File: src/rtl/p_status_reg.sv
// 6502 processor status register (P).
// Captures ALU flags under control-unit enables, services CLC/SEC/CLI/SEI/
// CLD/SED/CLV, BIT and PLP/RTI pulls, sets I on interrupt entry, formats the
// push byte and keeps an IRQ mask that lags I by one instruction boundary.
// Optional build macro CMOS_DCLR_EN: interrupt entry also clears D (65C02).
module p_status_reg #(
    parameter logic [7:0] RESET_P = 8'h04
) (
    input  logic       clk,
    input  logic       rst,
    input  logic       alu_n,
    input  logic       alu_v,
    input  logic       alu_z,
    input  logic       alu_co,
    input  logic       upd_nz,
    input  logic       upd_c,
    input  logic       upd_v,
    input  logic       bit_op,
    input  logic [2:0] flag_op,
    input  logic       pull,
    input  logic [7:0] db_in,
    input  logic       int_entry,
    input  logic       sync,
    input  logic       brk_push,
    output logic [7:0] p_out,
    output logic       n_flag,
    output logic       v_flag,
    output logic       d_flag,
    output logic       i_flag,
    output logic       z_flag,
    output logic       c_flag,
    output logic       irq_mask
);

    localparam logic [2:0] OP_CLC = 3'b001;
    localparam logic [2:0] OP_SEC = 3'b010;
    localparam logic [2:0] OP_CLI = 3'b011;
    localparam logic [2:0] OP_SEI = 3'b100;
    localparam logic [2:0] OP_CLD = 3'b101;
    localparam logic [2:0] OP_SED = 3'b110;
    localparam logic [2:0] OP_CLV = 3'b111;

    logic n_q, v_q, d_q, i_q, z_q, c_q, irq_mask_q;
    logic n_d, v_d, d_d, i_d, z_d, c_d, irq_mask_d;

    // Next-flag selection; each flag walks its own priority chain so that
    // independent enables on different flags all take effect in one cycle.
    always_comb begin
        n_d        = n_q;
        v_d        = v_q;
        d_d        = d_q;
        i_d        = i_q;
        z_d        = z_q;
        c_d        = c_q;
        irq_mask_d = irq_mask_q;

        if (pull) begin
            n_d = db_in[7];
        end else if (bit_op) begin
            n_d = db_in[7];
        end else if (upd_nz) begin
            n_d = alu_n;
        end

        if (pull) begin
            v_d = db_in[6];
        end else if (flag_op == OP_CLV) begin
            v_d = 1'b0;
        end else if (bit_op) begin
            v_d = db_in[6];
        end else if (upd_v) begin
            v_d = alu_v;
        end

        if (pull) begin
            d_d = db_in[3];
`ifdef CMOS_DCLR_EN
        end else if (int_entry) begin
            d_d = 1'b0;
`endif
        end else if (flag_op == OP_CLD) begin
            d_d = 1'b0;
        end else if (flag_op == OP_SED) begin
            d_d = 1'b1;
        end

        if (pull) begin
            i_d = db_in[2];
        end else if (int_entry) begin
            i_d = 1'b1;
        end else if (flag_op == OP_CLI) begin
            i_d = 1'b0;
        end else if (flag_op == OP_SEI) begin
            i_d = 1'b1;
        end

        if (pull) begin
            z_d = db_in[1];
        end else if (bit_op || upd_nz) begin
            z_d = alu_z;
        end

        if (pull) begin
            c_d = db_in[0];
        end else if (flag_op == OP_CLC) begin
            c_d = 1'b0;
        end else if (flag_op == OP_SEC) begin
            c_d = 1'b1;
        end else if (upd_c) begin
            c_d = alu_co;
        end

        // The mask samples the pre-update I, so an I change lands one
        // instruction later in IRQ arbitration.
        if (sync) begin
            irq_mask_d = i_q;
        end
    end

    // Flag and mask registers with asynchronous reset.
    always_ff @(posedge clk or posedge rst) begin
        if (rst) begin
            n_q        <= RESET_P[7];
            v_q        <= RESET_P[6];
            d_q        <= RESET_P[3];
            i_q        <= RESET_P[2];
            z_q        <= RESET_P[1];
            c_q        <= RESET_P[0];
            irq_mask_q <= 1'b1;
        end else begin
            n_q        <= n_d;
            v_q        <= v_d;
            d_q        <= d_d;
            i_q        <= i_d;
            z_q        <= z_d;
            c_q        <= c_d;
            irq_mask_q <= irq_mask_d;
        end
    end

    assign p_out    = {n_q, v_q, 1'b1, brk_push, d_q, i_q, z_q, c_q};
    assign n_flag   = n_q;
    assign v_flag   = v_q;
    assign d_flag   = d_q;
    assign i_flag   = i_q;
    assign z_flag   = z_q;
    assign c_flag   = c_q;
    assign irq_mask = irq_mask_q;

endmodule
File: config.mk
export PLATFORM = asap7
export DESIGN_NAME = p_status_reg
export DESIGN_NICKNAME = d
export VERILOG_FILES = /design/src/rtl/p_status_reg.sv
export SDC_FILE = /design/constraint.sdc
export NUM_CORES = 1
export LEC_CHECK = 0
export ABC_AREA = 1
export BUFFER_PORTS_ARGS = -buffer_cell BUFx4_ASAP7_75t_R
export CAP_MARGIN = 20
export CELL_PAD_IN_SITES_DETAIL_PLACEMENT = 2
export CELL_PAD_IN_SITES_GLOBAL_PLACEMENT = 2
export CORE_MARGIN = 3
export CORE_UTILIZATION = 27
export CORNER = WC
export DETAILED_ROUTE_END_ITERATION = 12
export PLACE_DENSITY = 0.92
export RECOVER_POWER = 50
export SLEW_MARGIN = 20
export SYNTH_ARGS = -nofsm -noshare
export SYNTH_HDL_FRONTEND = slang
export SYNTH_SLANG_ARGS = --single-unit
File: constraint.sdc
# times in ps, capacitances in fF
create_clock -name clk -period 410 [get_ports clk]
set_input_delay 102.5 -clock clk [delete_from_list [all_inputs] [get_ports clk]]
set_output_delay 102.5 -clock clk [all_outputs]
set_load 2 [all_outputs]
==> results.toml, run 1 <==
[timing]
hold_ws_ps = 76.0
period_share = 0.803
fmax_ghz = 3.04
rsz0062_at_grt = "no"
maxSlewViolCount = 0
timing_hold_violations_final = 0
skew_ps = 2.11
period_minus_slack_ps = 329
setup_viol = 0
tightest_slew_ps = 95.7
tns_ps = 0
relSlewSlack = 0.701

[power]
p_per_area_nw_per_um2 = 3880
leakage_nw = 128
peakVddDrop_uv = 1700
p_total_uw = 50.9

[clock_tree]
clkTransAtPathRegs_ps = 22
tritoncts = "done"
ctsResizeCount = 0
htreeDepth = 1
clk_latency_ps = 54
cts_buffers = 3
hold_buffers = 0
clockBufferDepth = 2
clock-sinks = 7
ctsRootBufferMaster = "BUFx2"
postCtsSetupBuffers = 0

[die]
die_h_um = 11.8
boundaryPins = 40
core_area_um2 = 30.9
die_area_um2 = 139
die_w_um = 11.8
rows = 20
start_util = 0.291

[yosys]
ys_types = 21
syn-cell-area_um2 = 9.01
syn_area_per_cell_um2 = 0.117
yosysWarnings = 1
yosysSeqAreaShare = 0.294
synth_cells = 77
ys_ff_latch = 7

[status]
status = "finished, final reports clean"

[layout]
area_delta_synth_final_pct = 45.6
antenna-diode-count = 0
utilization = 0.425
postLayoutCellArea_um2 = 13.1
drive_above_1_share = 0.411
fin_nets = 138

[grt]
track_usage = 0.0237
grt_max_degree = 13
grt_pass1_vias = 823
grt_pass1_wl_um = 395
globalRouteOverflowTotal = 0

[critical_path]
cpPeakStageDelay_ps = 85
critPathLaunchType = "register"
critical_path.top_delay_family = "buffers and inverters"
critPathSlowestCell = "DFFASRHQNx1"
cp_data_arrival_time_ps = 227
cp_max_fo = 4
worstSetupPathType = "reg -> out"
crit_chain = "INVx1 > BUFx4"
endpoint_kind = "output port"
cp_data_required_time_ps = 308
cp_num_buf_inv = 2

[routing]
drtPass1Iterations = 2
drc = 0
dr_total_vias = 690
vias_per_cell = 4.54
ant_nets = 0
wl_per_cell_um = 1.76
routed_wl_um = 267
dr.first_iter.drc_count = 8

[placed_design]
port_buffers = 34
globalplace.congestion = 0.441
dpl.hpwl_um = 254
place_area_um2 = 13.0

[min_path]
hold_class = "in -> async"

[flow_run]
drv_cap = 0
## placed cells by master (no fill, tap or decap), drive strengths merged
master	Yosys	layout
AND2	1	1
AO21	4	4
AOI21	3	3
BUF	10	38
DFFASRHQN	7	7
INV	16	16
NAND2	8	8
NAND3	2	2
NOR2	12	12
NOR3	1	1
OA21	1	1
OAI21	10	10
OR2	1	1
TIEHI	1	8
## area by class of cell
type | count | area (um^2)
Fill cell | 220 | 17.8
Multi-Input combinational cell | 43 | 4.45
Timing Repair Buffer | 34 | 3.44
Sequential cell | 7 | 2.65
Tap cell | 40 | 1.17
Inverter | 16 | 0.773
Tie cell | 8 | 0.350
Clock buffer | 4 | 0.292
## report_power, final
| group | total (mW) | internal [mW] | switching (mW) |
|---|---|---|---|
| clock | 0.0132 | 0.00762 | 0.00559 |
| combinational | 0.0221 | 0.0112 | 0.0108 |
| sequential | 0.0155 | 0.0148 | 0.000742 |
| total | 0.0509 | 0.0336 | 0.0171 |
## layer usage
metal	up-vias	wire length, um	GRT usage
M6	0	0	0
M2	331	67	0.0287
M1	286	-	-
M4	28	46	0.0197
M7	-	0	0
M3	45	114	0.0451
M5	0	39	0.0256
## Yosys cell counts
library cell	instances	share of area
AND2x2	1	0.0097
AO21x1	3	0.029
AO21x2	1	0.011
AOI21x1	3	0.039
BUFx12f	1	0.029
BUFx2	8	0.065
BUFx4f	1	0.013
DFFASRHQNx1	7	0.29
INVx1	12	0.058
INVx2	3	0.019
INVx4	1	0.0097
NAND2x1	7	0.068
NAND2x2	1	0.016
NAND3x1	2	0.036
NOR2x1	10	0.097
NOR2x2	2	0.032
NOR3x1	1	0.018
OA21x2	1	0.011
OAI21x1	10	0.13
OR2x2	1	0.0097
TIEHIx1	1	0.0049
## cells by family after synthesis
kind of cell | after synthesis | share of synthesized area
buffers and inverters | 26 | 0.194
and+or+nand+nor | 25 | 0.286
AOI/OAI and AO/OA | 18 | 0.220
DFF | 7 | 0.294
other | 1 | 0.00485
## worst paths after layout
kind	startpoint	endpoint	slack (ps)	cells after the start
setup / recovery	i_flag	p_out[2]	81	2
hold / removal	rst	z_flag	76	2
setup reg to reg	c_flag	c_flag	189	5
hold reg to reg	i_flag	i_flag	107	3
max in group asynchronous	rst	i_flag	275	2
min in group clk	db_in[3]	d_flag	88	3
## through the flow
stage | cells | worst slack, ps
after global routing | 152 | 70.7
after CTS | 152 | 78.1
after floorplan | 84 | 143
after detailed placement | 148 | 113
final | 152 | 80.7
after global placement | 148 | 115
## state kept, by name, indices dropped and copies added, names as in the netlist
register / cells
c_flag: 1
d_flag: 1
i_flag: 1
irq_mask: 1
n_flag: 1
v_flag: 1
z_flag: 1
## worst register-to-register path, stage delays in order, from the launching register on
cell and delay, ps:
DFFASRHQNx1 93, INVx2 23, NOR2x1 20, NOR2x1 21, NOR2x1 18, OAI21x1 18
No activity file was read; power rests on OpenSTA's default activity.
==> inputs of run 2 (changes only) <==
--- a/config.mk
+++ b/config.mk
@@ -11,10 +11,10 @@
 export CELL_PAD_IN_SITES_DETAIL_PLACEMENT = 2
 export CELL_PAD_IN_SITES_GLOBAL_PLACEMENT = 2
 export CORE_MARGIN = 3
-export CORE_UTILIZATION = 27
+export CORE_UTILIZATION = 25
 export CORNER = WC
 export DETAILED_ROUTE_END_ITERATION = 12
-export PLACE_DENSITY = 0.92
+export PLACE_DENSITY = 0.87
 export RECOVER_POWER = 50
 export SLEW_MARGIN = 20
 export SYNTH_ARGS = -nofsm -noshare
==> constraint.sdc (replaced) <==
# times in ps, capacitances in fF
create_clock -name clk -period 340 [get_ports clk]
set_input_delay 85 -clock clk [delete_from_list [all_inputs] [get_ports clk]]
set_output_delay 85 -clock clk [all_outputs]
set_load 2 [all_outputs]
==> run 2 against run 1 <==
Design area is 0.44% higher; largest power group unchanged; sequential cell count stayed put; critical endpoint unchanged; combinational power is 20% higher; clock skew is 2.1 ps lower; via count is 1.6% lower; cell count is 1.3% higher; sequential share of layout area is 0.089 points lower; critical path type unchanged.
==> results.toml, run 2 (synthesis results as in run 1) <==
[status]
status = "finished, final reports clean"

[grt]
grt_pass1_wl_um = 427
track_usage = 0.0244
grt_max_degree = 13
grt_pass1_vias = 767
globalRouteOverflowTotal = 0

[clock_tree]
clockBufferDepth = 2
ctsResizeCount = 0
ctsRootBufferMaster = "BUFx2"
clock-sinks = 7
tritoncts = "done"
clk_latency_ps = 55
postCtsSetupBuffers = 0
htreeDepth = 1
hold_buffers = 0
cts_buffers = 3
clkTransAtPathRegs_ps = 22

[routing]
drtPass1Iterations = 4
wl_per_cell_um = 1.72
dr.first_iter.drc_count = 15
routed_wl_um = 265
vias_per_cell = 4.41
dr_total_vias = 679
ant_nets = 0
drc = 0

[die]
core_area_um2 = 33.7
die_h_um = 12.0
rows = 21
die_area_um2 = 144
boundaryPins = 40
die_w_um = 12.0
start_util = 0.268

[critical_path]
cpPeakStageDelay_ps = 86
critPathSlowestCell = "DFFASRHQNx1"
r2r-end = "c_flag"
worstSetupPathType = "reg -> out"
r2r_slack_ps = 119
endpoint_kind = "output port"
cp_data_required_time_ps = 255
critPathLaunchType = "register"
r2r_cells = 5
crit_chain = "INVx1 > BUFx4"
cp_max_fo = 4
cp_data_arrival_time_ps = 228
reg2reg_from = "c_flag"

[layout]
final_common_cell = "BUFx4"
nFillCells = 240
area_delta_synth_final_pct = 46.3
drive_above_1_share = 0.411
antenna-diode-count = 0
fin_nets = 138
final_cell_mix = "BUFx4 (33), INVx1 (13), NOR2x1 (12)"
utilization = 0.391

[timing]
setup_viol = 0
fmax_ghz = 3.20
timing_hold_violations_final = 0
skew_ps = 0.0287
maxSlewViolCount = 0
relSlewSlack = 0.706
tns_ps = 0
rsz0062_at_grt = "no"
period_share = 0.920
period_minus_slack_ps = 313
tightest_slew_ps = 94.0

[placed_design]
dpl.hpwl_um = 250
port_buffers = 34
globalplace.congestion = 0.475

[power]
p_int_uw = 40.5
switching_share = 0.337
p_comb_frac = 0.434
p_sw_uw = 20.6
clkPwrFrac = 0.261
p_seq_frac = 0.305
leakage_nw = 128
p_per_area_nw_per_um2 = 4650
peakVddDrop_uv = 843

[min_path]
hold_class = "in -> async"

[flow_run]
drv_cap = 0
run 2: cell counts in the layout (fill, tap and decap cells not counted):
Identical to the previous run, type by type.
run 2: power groups by stage:
stage	logic, mW	registers (mW)	clock network (mW)
final	0.0266	0.0187	0.0160
after global routing	0.0285	0.0188	0.0174
after CTS	0.0278	0.0188	0.0164
after detailed placement	0.0277	0.0191	0
after global placement	0.0272	0.0190	0
after floorplan	0.0164	0.0189	0
run 2: worst max-delay path: cells and delay by family, from the launching register on:
family,cells,cell delay (ps)
flops,1,86
buf+inv,2,87
run 2: stage by stage:
step | cells | hold WS (ps) | instance area [um^2] | total power, mW | setup WS (ps)
after detailed placement | 150 | 110 | 13.0 | 0.0467 | 59.5
final | 154 | 58.4 | 13.2 | 0.0613 | 27.2
after global routing | 154 | 59.7 | 13.2 | 0.0648 | 15.3
after floorplan | 84 | 81.5 | 9.32 | 0.0353 | 90.4
after CTS | 154 | 58.6 | 13.3 | 0.0629 | 23.2
after global placement | 150 | 105 | 13.0 | 0.0462 | 62.7
run 2: how the worst max path moves through the flow:
stage,startpoint,end,slack (ps)
6_report,i_flag,p_out[2],27
5_1_grt,i_flag,p_out[2],15
4_1_cts,i_flag,p_out[2],23
3_5_place_dp,pull,z_flag,59
3_3_place_gp,pull,z_flag,63
2_1_floorplan,i_flag,p_out[2],90
run 2: layer usage:
| metal | routed length, um | track usage | vias to the layer above |
|---|---|---|---|
| M7 | 0 | 0 | - |
| M6 | 0 | 0 | 0 |
| M5 | 40 | 0.0228 | 0 |
| M4 | 42 | 0.0232 | 25 |
| M3 | 99 | 0.0375 | 41 |
| M2 | 83 | 0.0402 | 327 |
| M1 | - | - | 286 |
run 2: area by class of cell:
class                   instances  area (um^2)  area share
multi-input cells              43         4.45       0.337
repair buffers                 34         3.44       0.261
flip-flops and latches          7         2.65       0.201
well taps                      42         1.22      0.0929
inverters                      16        0.773      0.0586
tie cells                       8        0.350      0.0265
clock buffers                   4        0.292      0.0221
==> inputs of run 3 (changes only) <==
--- a/config.mk
+++ b/config.mk
@@ -11,10 +11,10 @@
 export CELL_PAD_IN_SITES_DETAIL_PLACEMENT = 2
 export CELL_PAD_IN_SITES_GLOBAL_PLACEMENT = 2
 export CORE_MARGIN = 3
-export CORE_UTILIZATION = 25
+export CORE_UTILIZATION = 27
 export CORNER = WC
 export DETAILED_ROUTE_END_ITERATION = 12
-export PLACE_DENSITY = 0.87
+export PLACE_DENSITY = 0.92
 export RECOVER_POWER = 50
 export SLEW_MARGIN = 20
 export SYNTH_ARGS = -nofsm -noshare
==> constraint.sdc (replaced) <==
# times in ps, capacitances in fF
create_clock -name clk -period 390 [get_ports clk]
set_input_delay 97.5 -clock clk [delete_from_list [all_inputs] [get_ports clk]]
set_output_delay 97.5 -clock clk [all_outputs]
set_load 2 [all_outputs]
==> run 3 against run 2 <==
Total power shrank 13%; design area shrank 0.44%; non-clock buffer count is the same; cell count shrank 1.3%; count of clock-buffer cells in the layout is the same; core utilization grew 3.3 points; clock power shrank 14%; combinational power shrank 12%; die area shrank 3.7%; critical path type unchanged; largest cell class unchanged; largest power group unchanged; highest routed layer unchanged.
==> results.toml, run 3 (synthesis results as in run 1) <==
[routing]
wl_per_cell_um = 1.73
routed_wl_um = 263
drc = 0
drtPass1Iterations = 2
dr_total_vias = 693
ant_nets = 0
vias_per_cell = 4.56
dr.first_iter.drc_count = 10

[die]
boundaryPins = 40
die_h_um = 11.8
core_area_um2 = 30.9
die_w_um = 11.8
start_util = 0.291
rows = 20
die_area_um2 = 139

[placed_design]
globalplace.congestion = 0.441
dpl.hpwl_um = 252
pre_cts_ws_ps = 97.7
port_buffers = 34
place_area_um2 = 13.0

[critical_path]
cpPeakStageDelay_ps = 85
crit_chain = "INVx1 > BUFx4"
cp_max_fo = 4
cp_num_buf_inv = 2
critPathLaunchType = "register"
endpoint_kind = "output port"
cp_data_required_time_ps = 293
cp_data_arrival_time_ps = 225
r2r_slack_ps = 168
critPathSlowestCell = "DFFASRHQNx1"
worstSetupPathType = "reg -> out"
critical_path.top_delay_family = "buffers and inverters"

[timing]
period_share = 0.828
tns_ps = 0
layout_setup_ws_ps = 67.1
skew_ps = 2.05
timing_hold_violations_final = 0
tightest_slew_ps = 98.0
maxSlewViolCount = 0
period_minus_slack_ps = 323
fmax_ghz = 3.10
setup_viol = 0
relSlewSlack = 0.694
rsz0062_at_grt = "no"

[clock_tree]
hold_buffers = 0
htreeDepth = 1
clock-sinks = 7
clockBufferDepth = 2
postCtsSetupBuffers = 0
ctsRootBufferMaster = "BUFx2"
tritoncts = "done"
clk_latency_ps = 54
clkTransAtPathRegs_ps = 22
cts_buffers = 3
ctsResizeCount = 0

[status]
status = "finished, final reports clean"

[layout]
antenna-diode-count = 0
final_common_cell = "BUFx4"
final_cell_mix = "BUFx4 (33), INVx1 (13), NOR2x1 (12)"
fin_nets = 138
postLayoutCellArea_um2 = 13.1
area_delta_synth_final_pct = 45.6
drive_above_1_share = 0.411

[grt]
grt_pass1_wl_um = 396
track_usage = 0.0236
grt_max_degree = 13
globalRouteOverflowTotal = 0
grt_pass1_vias = 812

[power]
p_comb_frac = 0.436
p_per_area_nw_per_um2 = 4060
p_seq_frac = 0.306
p_int_uw = 35.3
clkPwrFrac = 0.258
peakVddDrop_uv = 1800
p_sw_uw = 17.9
switching_share = 0.335
leakage_nw = 128

[flow_run]
drv_cap = 0

[min_path]
hold_class = "in -> async"
run 3: cell counts in the layout (fill, tap and decap cells not counted):
Identical to the previous run, type by type.
run 3: final cells by class:
cell class | count | area [um^2]
Fill cell | 211 | 17.8
Multi-Input combinational cell | 43 | 4.45
Timing Repair Buffer | 34 | 3.44
Sequential cell | 7 | 2.65
Tap cell | 40 | 1.17
Inverter | 16 | 0.773
Tie cell | 8 | 0.350
Clock buffer | 4 | 0.292
run 3: worst reg2reg max path, stage by stage (launching register included):
cell and delay [ps]:
DFFASRHQNx1 92, INVx2 23, NOR2x1 19, NOR2x1 22, NOR2x1 19, OAI21x1 19
run 3: per-layer routing:
layer | routed length, um | part of all wire | track usage | vias up
M7 | 0 | 0 | 0 | -
M6 | 0 | 0 | 0 | 0
M5 | 40 | 0.15 | 0.0262 | 0
M4 | 45 | 0.17 | 0.0203 | 24
M3 | 109 | 0.41 | 0.0418 | 43
M2 | 66 | 0.25 | 0.0309 | 340
M1 | - | - | - | 286
run 3: worst paths after layout:
path                            startpoint       end  cells after the start
worst max-delay path                i_flag  p_out[2]                      2
worst min-delay path                   rst    z_flag                      2
worst max register to register      c_flag    c_flag                      5
worst min register to register      i_flag    i_flag                      3
max in group asynchronous              rst    i_flag                      2
min in group clk                  db_in[0]    c_flag                      3
run 3: metrics by stage:
stage | cells | total power, mW | hold slack, ps | utilization
6_report | 152 | 0.0533 | 72.3 | 0.425
4_1_cts | 152 | 0.0546 | 72.3 | 0.430
5_1_grt | 152 | 0.0561 | 72.9 | 0.425
3_5_place_dp | 148 | 0.0408 | 108 | 0.420
2_1_floorplan | 84 | 0.0308 | 94.0 | -
3_3_place_gp | 148 | 0.0403 | 106 | 0.420
run 3: power groups by stage:
| stage | logic [mW] | clock network (mW) | registers [mW] |
|---|---|---|---|
| floorplan | 0.0143 | 0 | 0.0165 |
| global placement | 0.0238 | 0 | 0.0166 |
| detailed placement | 0.0242 | 0 | 0.0166 |
| CTS | 0.0242 | 0.0140 | 0.0163 |
| global route | 0.0248 | 0.0149 | 0.0164 |
| finish | 0.0233 | 0.0138 | 0.0163 |
